**src/rtl/mem_loader_pkg.sv**
```systemverilog
// Shared definitions for the boot-time memory loader: loader FSM states,
// frame header length and the default data/address width.
package mem_loader_pkg;

   localparam int XLEN      = 32;
   // Header = 4-byte word count followed by 4-byte base address.
   localparam int HDR_BYTES = 8;

   typedef enum logic [2:0] {
      ST_LEN    = 3'd0,
      ST_ADDR   = 3'd1,
      ST_DATA   = 3'd2,
      ST_WRITE  = 3'd3,
      ST_FINISH = 3'd4,
      ST_ERR    = 3'd5
   } state_e;

endpackage

```
**src/rtl/mem_loader_byte_asm.sv**
```systemverilog
// Little-endian 4-byte shift assembler. Each accepted byte lands in lane
// [8k+7:8k] where k is the byte counter. word_o shows the word including the
// byte being accepted this cycle, so the owner can latch it on the 4th byte.
module byte_asm (
   input  logic        clock,
   input  logic        reset,
   input  logic        en_i,
   input  logic        clr_i,
   input  logic [7:0]  byte_i,
   output logic [1:0]  cnt_o,
   output logic [31:0] word_o,
   output logic        full_o
);

   logic [1:0]  cnt_q, cnt_d;
   logic [31:0] word_q, word_d;
   logic [31:0] word_ins;

   // Insert the incoming byte into its lane; clear on any owner state change.
   always_comb begin
      word_ins = word_q;
      if (en_i) begin
         word_ins[{cnt_q, 3'b000} +: 8] = byte_i;
      end
      cnt_d  = en_i ? cnt_q + 2'd1 : cnt_q;
      word_d = word_ins;
      if (clr_i) begin
         cnt_d  = 2'd0;
         word_d = 32'd0;
      end
   end

   // Counter and partial word hold through in_valid gaps.
   always_ff @(posedge clock or negedge reset) begin
      if (!reset) begin
         cnt_q  <= 2'd0;
         word_q <= 32'd0;
      end else begin
         cnt_q  <= cnt_d;
         word_q <= word_d;
      end
   end

   assign cnt_o  = cnt_q;
   assign word_o = word_ins;
   assign full_o = en_i && (cnt_q == 2'd3);

endmodule

```
**src/rtl/mem_loader.sv**
```systemverilog
// Byte-stream frame loader: parses [N][A][N words] little-endian frames and
// issues one full-word write per payload word while holding the core in busy.
// Handshake: a byte transfers on a rising edge where in_valid && in_ready;
// in_ready depends only on loader state, and the source holds in_data until
// it is accepted.
module mem_loader #(
   parameter int XLEN      = mem_loader_pkg::XLEN,
   parameter int MAX_WORDS = 4096
) (
   input  logic            clock,
   input  logic            reset,
   input  logic            in_valid,
   input  logic [7:0]      in_data,
   output logic            in_ready,
   output logic            top_mem_wen,
   output logic [XLEN-1:0] top_mem_addr,
   output logic [XLEN-1:0] top_mem_wdata,
   output logic            busy,
   output logic            done,
   output logic            error,
   output logic [2:0]      dbg_state
);

   import mem_loader_pkg::*;

   localparam int CW = $clog2(MAX_WORDS + 1);

   state_e          state_q, state_d;
   logic [31:0]     len_q, len_d;
   logic [XLEN-1:0] addr_q, addr_d;
   logic [XLEN-1:0] data_q, data_d;
   logic [CW-1:0]   wcnt_q, wcnt_d;

   logic            accept;
   logic [1:0]      asm_cnt;
   logic [31:0]     asm_word;
   logic            asm_full;

   assign accept = in_valid && in_ready;

   byte_asm u_asm (
      .clock  (clock),
      .reset  (reset),
      .en_i   (accept),
      .clr_i  (state_d != state_q),
      .byte_i (in_data),
      .cnt_o  (asm_cnt),
      .word_o (asm_word),
      .full_o (asm_full)
   );

   // Next-state, header validation and per-state outputs.
   always_comb begin
      state_d       = state_q;
      len_d         = len_q;
      addr_d        = addr_q;
      data_d        = data_q;
      wcnt_d        = wcnt_q;
      in_ready      = 1'b0;
      top_mem_wen   = 1'b0;
      top_mem_addr  = '0;
      top_mem_wdata = '0;
      done          = 1'b0;
      error         = 1'b0;
      case (state_q)
         ST_LEN: begin
            in_ready = 1'b1;
            if (asm_full) begin
               len_d   = asm_word;
               state_d = ST_ADDR;
            end
         end
         ST_ADDR: begin
            in_ready = 1'b1;
            if (asm_full) begin
               if ((len_q == 32'd0) || (len_q > 32'(MAX_WORDS)) ||
                   (asm_word[1:0] != 2'b00)) begin
                  state_d = ST_ERR;
               end else begin
                  addr_d  = XLEN'(asm_word);
                  wcnt_d  = CW'(len_q);
                  state_d = ST_DATA;
               end
            end
         end
         ST_DATA: begin
            in_ready = 1'b1;
            if (asm_full) begin
               data_d  = XLEN'(asm_word);
               state_d = ST_WRITE;
            end
         end
         ST_WRITE: begin
            top_mem_wen   = 1'b1;
            top_mem_addr  = addr_q;
            top_mem_wdata = data_q;
            addr_d        = addr_q + XLEN'(4);
            wcnt_d        = wcnt_q - CW'(1);
            state_d       = (wcnt_q == CW'(1)) ? ST_FINISH : ST_DATA;
         end
         ST_FINISH: begin
            done    = 1'b1;
            state_d = ST_LEN;
         end
         ST_ERR: begin
            error   = 1'b1;
            state_d = ST_LEN;
         end
         default: state_d = ST_LEN;
      endcase
   end

   // State and frame registers; reset discards any frame in flight.
   always_ff @(posedge clock or negedge reset) begin
      if (!reset) begin
         state_q <= ST_LEN;
         len_q   <= 32'd0;
         addr_q  <= '0;
         data_q  <= '0;
         wcnt_q  <= '0;
      end else begin
         state_q <= state_d;
         len_q   <= len_d;
         addr_q  <= addr_d;
         data_q  <= data_d;
         wcnt_q  <= wcnt_d;
      end
   end

   assign busy      = (asm_cnt != 2'd0) || (state_q != ST_LEN);
   assign dbg_state = state_q;

endmodule

```
**config.mk**
```make
export PLATFORM = asap7
export DESIGN_NAME = mem_loader
export DESIGN_NICKNAME = d
export VERILOG_FILES = /design/src/rtl/mem_loader_pkg.sv /design/src/rtl/mem_loader_byte_asm.sv /design/src/rtl/mem_loader.sv
export SDC_FILE = /design/constraint.sdc
export NUM_CORES = 1
export LEC_CHECK = 0
export BUFFER_PORTS_ARGS = -buffer_cell BUFx2_ASAP7_75t_R
export CORE_ASPECT_RATIO = 0.5
export CORE_MARGIN = 1
export CORE_UTILIZATION = 45
export CORNER = TC
export CTS_CLUSTER_SIZE = 25
export DETAILED_ROUTE_END_ITERATION = 8
export PLACE_DENSITY = 0.67
export SKIP_LAST_GASP = 1
export SLEW_MARGIN = 20
export SYNTH_ARGS = -nofsm -noshare
export SYNTH_HDL_FRONTEND = slang
export SYNTH_SLANG_ARGS = --single-unit
```
**constraint.sdc**
```tcl
# times in ps, capacitances in fF
create_clock -name clock -period 326 [get_ports clock]
set_input_delay 16.3 -clock clock [delete_from_list [all_inputs] [get_ports clock]]
set_output_delay 16.3 -clock clock [all_outputs]
set_load 1 [all_outputs]
```
# After elaboration in Yosys (flattened, before gate mapping)
# Index checks and enable logic that the tools add are counted.
[word_totals]
ff_bits = 146
output_inout_bits = 72
[op_classes]
n_addsub = 4
reduce_logical = 16
order_cmp = 1
n_eq_ne = 10
muxes = 23
shift = 2
[op_table]
columns = ["cell", "count"]
rows = [
  ["32-bit 2-to-1 mux", 6],
  ["32-bit case mux with 2 select lines", 1],
  ["32-bit by 3-bit adder with 32-bit output (second input constant)", 1],
  ["32-bit bitwise mux", 1],
  ["32-bit by 13-bit > comparator with 1-bit output (second input constant)", 1],
  ["32-bit logical NOT", 1],
  ["8-bit by 7-bit variable shift with 32-bit output (first input constant)", 1],
  ["8-bit by 7-bit indexed part select with 32-bit output", 1],
  ["13-bit 2-to-1 mux", 2],
  ["13-bit case mux with 2 select lines", 1],
  ["3-bit 2-to-1 mux", 5],
  ["13-bit by 1-bit equality test with 1-bit output (second input constant)", 1],
  ["13-bit by 1-bit subtractor with 13-bit output (second input constant)", 1],
  ["3-bit case mux with 4 select lines", 1],
  ["2-bit nonzero test", 4],
  ["5-bit negation with 7-bit output", 1],
  ["3-bit by 2-bit equality test with 1-bit output (second input constant)", 2],
  ["3-bit equality test (second input constant)", 2],
  ["1-bit 2-to-1 mux", 4],
  ["2-bit 2-to-1 mux", 2],
  ["2-bit inequality test (second input constant)", 2],
  ["2-bit AND reduction", 2],
  ["3-bit by 1-bit equality test with 1-bit output (second input constant)", 1],
  ["3-bit logical NOT", 1],
  ["other kinds (8)", 11],
]

# Logic depth before layout (Yosys ltp)
# Gate-level depths: netlist (run 1).
[logic_depth]
ltp_word = 12
depth_mapped = 10

# By module
# A second synthesis (run 1) with hierarchy kept.
[hier_totals]
cells_unflattened = 819
area_unflattened_um2 = 117.763
[by_module_without_submodules]
columns = ["module", "area_per_inst_um2", "cells_each", "instances"]
rows = [
  ["mem_loader", 89.827, 636, 1],
  ["byte_asm", 27.935, 183, 1],
]

# Least setup slack after synthesis (run 1)
# OpenSTA, ideal clock, no wires.
[synth_timing]
path_type = "register to register"
from = "register state_q[2], in the netlist dbg_state[2]"
to = "register addr_q[25]"
slack_ps = -25.7
arrival_time_ps = 323.8
setup_ps = 27.9
path_stages_with_launch = 10
path_buffers = 3
cell_sequence = "DFFASRHQNx1 -> OA211x2 -> BUFx6f -> NAND2x2 -> AOI21x1 -> OR5x1 -> BUFx6f -> BUFx6f -> AO21x1 -> AOI22x1"
[synth_via]
elab_chain_len = 9
word_cells_on_any_way = 18
[synth_rtl]
columns = ["item", "line_no", "source"]
rows = [
  ["from (decl)", "mem_loader.sv:28", "state_e state_q, state_d;"],
  ["from (signal assigned)", "mem_loader.sv:122", "state_q <= state_d;"],
  ["3-bit by 2-bit equality test with 1-bit output (tied with other cells)", "mem_loader.sv:65", "case (state_q)"],
  ["3-bit OR reduction (no source line)", "-", ""],
  ["1-bit 2-to-1 mux", "mem_loader.sv:65", ""],
  ["1-bit logical AND", "mem_loader.sv:39", "assign accept = in_valid && in_ready;"],
  ["32-bit 2-to-1 mux", "mem_loader_byte_asm.sv:22", "if (en_i) begin"],
  ["2-bit nonzero test", "mem_loader.sv:77", "(asm_word[1:0] != 2'b00)) begin"],
  ["1-bit logical OR", "mem_loader.sv:76", "if ((len_q == 32'd0) || (len_q > 32'(MAX_WORDS)) ||"],
  ["2-bit inequality test (no source line)", "-", ""],
  ["3-bit AND reduction (no source line)", "-", ""],
  ["to (signal assigned)", "mem_loader.sv:124", "addr_q <= addr_d;"],
  ["to (decl)", "mem_loader.sv:30", "logic [XLEN-1:0] addr_q, addr_d;"],
]
# Several ways; a longest one is shown, not always the timed one. The select of a mux whose other input is x is not followed.
# A chain may end at the register's enable or synchronous reset.

# Worst setup path after layout (run 1)
[layout_timing]
from = "register state_q[1], in the netlist dbg_state[1]"
to = "register addr_q[28]"
# Same word-level chain as after synthesis.

==> flow_metrics.tcl, run 1 <==
set metrics [dict create \
    status "complete, but fails checks" \
    violations "negative setup slack" \
    multi_input_area_um2 56.59 \
    worstSetupPathType "reg -> reg" \
    n_antenna_cell 0 \
    grt_pass1_wl_um 4373 \
    vias 9247 \
    post-dp-hpwl_um 2065 \
    ioPinCount 83 \
    ys_seq_elements 146 \
    wl_per_cell_um 2.335 \
    cp_max_fo 5 \
    switchingPower_uw 808.6 \
    power.total_mw 2.308 \
    hold_class "in -> async" \
    yosysTopAreaCell "DFFASRHQNx1" \
    dieHeight_um 13.34 \
    cts_num_sinks 146 \
    avgSynthCellArea_um2 0.1432 \
    startpoint_type "flop" \
    tightest_slew_ps 195.2 \
    vdd_drop_max_v 0.006777 \
    io_buffers 82 \
    period_share_pct 102.5 \
    grt_max_degree 87 \
    syn_area_um2 115.8 \
    drt_wl_total_um 2931 \
    power_frac_seq_pct 32.6 \
    die_w_um 24.69 \
    worstPathArrival_ps 402 \
    fin_area_um2 153.9 \
    synth_area_leaders "DFFASRHQNx1 (48%), NOR2x1 (9.4%), AO21x1 (8.6%)" \
    clk_latency_ps 80 \
    drive_gt1_share_pct 37.77 \
    vias_per_cell 7.368 \
    switching_share_pct 35.04 \
    relSlewSlack_pct 38.99 \
    final_nets 1172 \
    cts_tree "built" \
    die_area_um2 329.4 \
    leakage_nw 145.7 \
    fin_skew_ps 7.618 \
    start_util_pct 46.24 \
    final_cells 1255 \
    max_cap_violations 0 \
    dr.pass1.iters 5 \
    place_congestion 0.5906 \
    num_rows 41 \
    dp_slack_ps -6.289 \
    final_max_slew_viol_count 0 \
    grtUsageTotal_pct 10.63 \
    placed_area_um2 136.5 \
    dpl.cell_count 1167 \
    clk_pin_slew_ps 13 \
    ys_seq_area_share_pct 47.78 \
    whs_ps 9.798 \
    worstPathRequired_ps 394 \
    drt_iter0_markers 251 \
    htree_levels 4 \
    synth.distinct_cells 39 \
    overflow 0 \
    cts_root_buf "BUFx8" \
    drc_errors 0 \
    clockBufferDepth 2 \
    intPower_mw 1.499 \
    core_area_um2 250.5 \
    nFillCells 1277 \
    rsz0062_at_grt "yes" \
    min_period_ps 334.0 \
    yosys.area.top_type_share_pct 47.78 \
    most-common-layout-cells "DFFASRHQNx1 (146), TIEHIx1 (146), BUFx3 (126)" \
    fmax_mhz 2994 \
    regArea_um2 55.35 \
    grt_pass1_vias 8021 \
    finalSetupViolations 37 \
    fin_util_pct 61.43 \
    antenna_left 0 \
    rr_worst_depth 8 \
    finalSetupTns_ps -122.8 \
    clockPowerShare_pct 28.7 \
    areaGrowthSynthToFinish_pct 32.84 \
    comb_power_share_pct 38.7 \
    end_kind "flop" \
    hold_violations 0 \
    cts_buffers 17 \
    power_density_nw_per_um2 15000 \
    fin_ws_ps -8.045 \
    yosys_warnings 1 \
    synthCells 809 \
]
[final timing paths]
path                       slack (ps)                to    startpoint
hold / removal                     10         len_q[26]         reset
hold reg to reg                    61         addr_q[0]     addr_q[0]
setup reg to reg                   -8        addr_q[28]  dbg_state[1]
setup / recovery                   -8        addr_q[28]  dbg_state[1]
min in group clock                 13  u_asm.word_q[16]    in_data[0]
max in group asynchronous         242   u_asm.word_q[2]         reset
[final cells by class]
type	instances	share of cell area, %
clock buffer	22	4.008
clock inverter	9	0.5591
inverter	54	1.582
multi-input combinational	559	36.78
sequential	146	35.97
tap	82	1.554
tie	146	4.150
timing repair buffer	237	15.40
[cell usage after synthesis (all sizes together)]
master       n
AND3        27
OA31         2
AO21       114
TIEHI        1
XNOR2        1
XOR2         1
NOR2       125
OR5          5
AOI22        3
OR4         13
OR3         16
OA21        48
INV         54
AND4        17
AOI221       3
AO22         6
DFFASRHQN  146
AOI21        8
OR2          9
AND5         6
NOR3         3
AND2        67
AO221        9
AOI211       3
OAI22        2
BUF         50
NAND3        3
NAND2       42
OAI21        8
AO32        11
OA211        6
[sequential cells by signal, indices dropped and copies added, names as in the netlist]
register and flops:
wcnt_q 13, len_q 32, addr_q 32, u_asm.word_q 32
data_q 32, u_asm.cnt_o 2, dbg_state 3
[power by group through the flow]
stage	combinational (mW)	clock, mW	sequential [mW]
2_1_floorplan	0.581	0	0.743
3_3_place_gp	0.780	0	0.744
3_5_place_dp	0.786	0	0.746
4_1_cts	0.839	0.667	0.739
5_1_grt	0.928	0.687	0.759
6_report	0.893	0.663	0.752
[worst max-delay path, cell delays in order, from the launching register on]
cell         delay [ps]
DFFASRHQNx1          59
OA211x2              40
BUFx6f               24
AND3x4               26
AOI21x1              12
OR5x2                71
BUFx6f               28
OR2x6                28
OA211x2              32
[cells by family (layout without fill, tap and decap cells)]
kind of cell,count (synthesis),in the layout,share of synthesized area [%]
other,1,146,0.03776
buffers and inverters,104,322,5.602
AND/OR/NAND/NOR,333,334,26.27
flip-flops,146,146,47.78
XOR/XNOR,2,2,0.2769
AO/OA/AOI/OAI,223,223,20.03
[routing by layer]
| metal | GRT usage [%] | routed length, um | vias up |
|---|---|---|---|
| M7 | 0 | 0 | - |
| M6 | 0 | 0 | 0 |
| M5 | 2.060 | 59 | 0 |
| M4 | 3.633 | 429 | 83 |
| M3 | 19.13 | 1296 | 707 |
| M2 | 27.66 | 1146 | 5133 |
| M1 | - | - | 3324 |
[what timing repair did]
| item | in CTS | in global routing |
|---|---|---|
| resized for setup | 53 | 68 |
| setup buffers | 24 | 12 |
| pin swaps | 11 | 15 |
| hold endpoints to repair | 57 | 7 |
| hold buffers | 11 | 1 |
| cloned | 2 | 7 |
| endpoints found under the setup margin | 87 | 104 |
Power figures use the tool's default switching activity.
==> run 2: changes to the inputs <==
--- a/config.mk
+++ b/config.mk
@@ -5,14 +5,12 @@
 export SDC_FILE = /design/constraint.sdc
 export NUM_CORES = 1
 export LEC_CHECK = 0
-export BUFFER_PORTS_ARGS = -buffer_cell BUFx2_ASAP7_75t_R
-export CORE_ASPECT_RATIO = 0.5
 export CORE_MARGIN = 1
 export CORE_UTILIZATION = 45
 export CORNER = TC
 export CTS_CLUSTER_SIZE = 25
 export DETAILED_ROUTE_END_ITERATION = 8
-export PLACE_DENSITY = 0.67
+export DONT_BUFFER_PORTS = 1
 export SKIP_LAST_GASP = 1
 export SLEW_MARGIN = 20
 export SYNTH_ARGS = -nofsm -noshare
==> flow_metrics.tcl, run 2 (synthesis gave the netlist of run 1 again) <==
set metrics [dict create \
    worstPathRequired_ps 402 \
    fin_util_pct 56.90 \
    num_rows 59 \
    grt_pass1_vias 7465 \
    overflow 0 \
    power_density_nw_per_um2 14210 \
    drt_wl_total_um 2860 \
    placed_area_um2 130.8 \
    timing.reg2reg.setup_slack_ps -6 \
    worstSetupPathType "reg -> reg" \
    start_util_pct 45.49 \
    violations "negative setup slack" \
    relSlewSlack_pct 55.03 \
    areaGrowthSynthToFinish_pct 25.09 \
    drive_gt1_share_pct 32.14 \
    tightest_slew_ps 143.9 \
    timing.rr.start "dbg_state[2]" \
    place_congestion 0.5852 \
    r2r_end "wcnt_q[8]" \
    worstPathArrival_ps 409 \
    min_period_ps 332.2 \
    fin_ws_ps -6.234 \
    post-dp-hpwl_um 1923 \
    final_nets 1088 \
    vias 8777 \
    clk_pin_slew_ps 17 \
    clockBufferDepth 2 \
    vdd_drop_max_v 0.005250 \
    finalSetupViolations 28 \
    cts_tree "built" \
    dieHeight_um 18.04 \
    whs_ps 7.529 \
    cts_num_sinks 146 \
    final_max_slew_viol_count 0 \
    rr_worst_depth 8 \
    wl_m4_um 273 \
    die_area_um2 325.6 \
    end_kind "flop" \
    leakage_nw 125.8 \
    grt_max_degree 147 \
    core_area_um2 254.6 \
    clk_latency_ps 85 \
    grt_pass1_wl_um 4212 \
    final_cells 1207 \
    dpl.cell_count 1113 \
    vias_per_cell 7.272 \
    cts_root_buf "BUFx4" \
    n_antenna_cell 0 \
    wl_per_cell_um 2.370 \
    hold_violations 0 \
    antenna_left 0 \
    cts_buffers 17 \
    most-common-layout-cells "DFFASRHQNx1 (146), TIEHIx1 (146), AO21x1 (114)" \
    ioPinCount 83 \
    max_cap_violations 0 \
    die_w_um 18.04 \
    hold_class "in -> async" \
    fin_skew_ps 6.044 \
    dr.pass1.iters 4 \
    drt_iter0_markers 223 \
    rsz0062_at_grt "yes" \
    io_buffers 0 \
    grtUsageTotal_pct 10.38 \
    status "complete, but fails checks" \
    wl_m2_um 1127 \
    fmax_mhz 3010 \
    htree_levels 4 \
    startpoint_type "flop" \
    cp_max_fo 14 \
    fin_area_um2 144.9 \
    wl_m3_um 1415 \
    period_share_pct 101.9 \
    drc_errors 0 \
]
## run 2: worst max path at each step
stage                      endpoint    startpoint  slack, ps
finish                    wcnt_q[8]  dbg_state[2]         -6
global route        top_mem_addr[6]  dbg_state[2]        -16
CTS                 top_mem_addr[6]  dbg_state[2]         -5
detailed placement       addr_q[28]  dbg_state[1]         -3
global placement         addr_q[24]  dbg_state[2]         -1
floorplan                addr_q[25]  dbg_state[2]        -21
## run 2: final cells by class
cell class,instances,area [um2]
Clock inverter,10,0.9477
Sequential cell,146,55.35
Multi-Input combinational cell,559,55.77
Tie cell,146,6.386
Fill cell,1374,109.7
Inverter,54,2.420
Clock buffer,21,3.893
Tap cell,118,3.441
Timing Repair Buffer,153,16.68
## run 2: through the flow
| stage | total power [mW] | TNS (ps) | setup WS [ps] |
|---|---|---|---|
| 6_report | 2.058 | -92.59 | -6.234 |
| 4_1_cts | 2.038 | -57.26 | -4.607 |
| 2_1_floorplan | 1.324 | -256.9 | -20.59 |
| 5_1_grt | 2.122 | -674.4 | -15.91 |
| 3_5_place_dp | 1.483 | -13.25 | -2.906 |
| 3_3_place_gp | 1.479 | -5.949 | -1.477 |
## run 2: routing by layer
metal,share of wire (%),GRT usage (%)
M7,0,0
M4,9.5,2.409
M3,49,20.54
M6,0,0
M2,39,26.10
M5,1.5,1.993
## run 2: worst max-delay path: stages (launching register included)
cell	delay, ps
DFFASRHQNx1	60
OA211x2	50
AO21x1	31
AO21x1	23
OR5x1	54
BUFx3	26
BUFx12f	21
AO21x1	22
AO221x2	33
## run 2: what timing repair did
item                       in CTS  in global routing
cloned                          1                  3
pin swaps                       4                 12
setup endpoints to repair      85                 97
setup buffers                  12                 15
hold endpoints to repair      261                  7
hold buffers                   28                  2
## run 2: where the power goes
part / internal [mW] / total, mW / switching, mW
Sequential: 0.643 / 0.742 / 0.0991
Clock: 0.260 / 0.486 / 0.226
Combinational: 0.401 / 0.830 / 0.429
Total: 1.30 / 2.06 / 0.755
==> run 3: changes to the inputs <==
==> constraint.sdc (replaced) <==
# times in ps, capacitances in fF
create_clock -name clock -period 410 [get_ports clock]
set_input_delay 20.5 -clock clock [delete_from_list [all_inputs] [get_ports clock]]
set_output_delay 20.5 -clock clock [all_outputs]
set_load 1 [all_outputs]
==> flow_metrics.tcl, run 3 (synthesis gave the netlist of run 1 again) <==
set metrics [dict create \
    die_w_um 18.04 \
    clk_latency_ps 87 \
    wl_m2_um 1097 \
    drt_wl_total_um 2716 \
    cts_tree "built" \
    overflow 0 \
    areaGrowthSynthToFinish_pct 14.48 \
    vias 8194 \
    dr.pass1.iters 5 \
    startpoint "dbg_state[2]" \
    cp_max_fo 24 \
    dieHeight_um 18.04 \
    clockPowerShare_pct 25.6 \
    timing.rr.start "dbg_state[1]" \
    io_buffers 0 \
    wl_m4_um 263 \
    period_share_pct 95.55 \
    wl_m3_um 1312 \
    die_area_um2 325.6 \
    timing.reg2reg.setup_slack_ps 36 \
    tightest_slew_ps 193.5 \
    status "finished clean" \
    rr_worst_depth 7 \
    most-common-layout-cells "DFFASRHQNx1 (146), TIEHIx1 (146), NOR2x1 (125)" \
    relSlewSlack_pct 39.52 \
    power_frac_seq_pct 37.5 \
    critPathCapture "top_mem_wdata[19]" \
    start_util_pct 45.49 \
    final_nets 990 \
    htree_levels 4 \
    grt_pass1_wl_um 4071 \
    grt_max_degree 96 \
    fmax_mhz 2553 \
    power_density_nw_per_um2 11840 \
    rsz0062_at_grt "no" \
    ioPinCount 83 \
    finalSetupTns_ps 0 \
    leakage_nw 97.06 \
    clk_pin_slew_ps 17 \
    worstSetupPathType "reg -> out" \
    post_cts.repair.setup_buffers 0 \
    antenna_left 0 \
    switchingPower_uw 601.4 \
    startpoint_type "flop" \
    cts_num_sinks 146 \
    vias_per_cell 7.382 \
    drc_errors 0 \
    worstPathRequired_ps 390 \
    clockBufferDepth 2 \
    drt_iter0_markers 178 \
    grt_pass1_vias 7072 \
    intPower_uw 967.8 \
    worstPathArrival_ps 371 \
    core_area_um2 254.6 \
    drive_gt1_share_pct 23.49 \
    hold_violations 0 \
    final_max_slew_viol_count 0 \
    vdd_drop_max_v 0.004734 \
    comb_power_share_pct 36.8 \
    finalSetupViolations 0 \
    fin_skew_ps 8.170 \
    grtUsageTotal_pct 10.14 \
    n_antenna_cell 0 \
    wl_per_cell_um 2.447 \
    cts_root_buf "BUFx4" \
    min_period_ps 391.8 \
    cts_buffers 17 \
    post-dp-hpwl_um 1867 \
    place_congestion 0.5789 \
    hold_class "in -> async" \
    num_rows 59 \
    r2r_end "addr_q[18]" \
    max_cap_violations 0 \
    switching_share_pct 38.32 \
    fin_util_pct 52.07 \
    end_kind "output pin" \
]
-- run 3: power groups by stage --
| stage | logic (mW) | clock network, mW | registers [mW] |
|---|---|---|---|
| 4_1_cts | 0.578 | 0.404 | 0.590 |
| 2_1_floorplan | 0.462 | 0 | 0.591 |
| 6_report | 0.578 | 0.402 | 0.589 |
| 3_3_place_gp | 0.546 | 0 | 0.598 |
| 5_1_grt | 0.606 | 0.417 | 0.595 |
| 3_5_place_dp | 0.547 | 0 | 0.598 |
-- run 3: layout make-up --
class                      instances  area [um2]
fill                            1381       122.0
clock buffer                      17       3.368
multi-input combinational        558       53.96
tap                              118       3.441
inverter                          54       2.377
timing repair buffer              56       5.365
sequential                       146       55.35
clock inverter                    15       2.347
tie                              146       6.386
-- run 3: worst min path at each step --
stage,startpoint,to,cells after the start
after detailed placement,reset,data_q[4],0
after global routing,reset,u_asm.word_q[6],5
after floorplan,reset,addr_q[0],0
after CTS,in_valid,dbg_state[0],3
final,reset,u_asm.word_q[6],5
after global placement,reset,data_q[4],0
-- run 3: stage by stage --
stage | setup slack [ps] | cells | hold slack [ps] | power [mW] | cell area (um2)
final | 18.24 | 1110 | 4.922 | 1.569 | 132.6
after floorplan | 58.32 | 954 | -0.6627 | 1.052 | 122.2
after global placement | 47.52 | 1046 | 8.177 | 1.144 | 123.9
after detailed placement | 40.38 | 1046 | 8.045 | 1.145 | 123.9
after global routing | 0.5778 | 1110 | 2.379 | 1.618 | 132.6
after CTS | 4.974 | 1108 | 9.000 | 1.572 | 132.0
-- run 3: layer usage --
metal | up-vias | GRT usage [%] | share of wire (%)
M3 | 489 | 19.88 | 48
M6 | 0 | 0 | 0
M7 | - | 0 | 0
M5 | 0 | 1.756 | 1.6
M2 | 4690 | 25.52 | 40
M1 | 2960 | - | -
M4 | 55 | 2.710 | 9.7
-- run 3: critical path, stage by stage (launching register included) --
cell         delay, ps
DFFASRHQNx1         59
BUFx3               26
INVx1               28
OR3x2               54
BUFx6f              33
BUFx6f              37
NOR2x1              22
-- run 3: repair_timing --
item,in CTS,in global routing
setup endpoints to repair,17,20
hold buffers,30,0
endpoints found under the hold margin,261,0
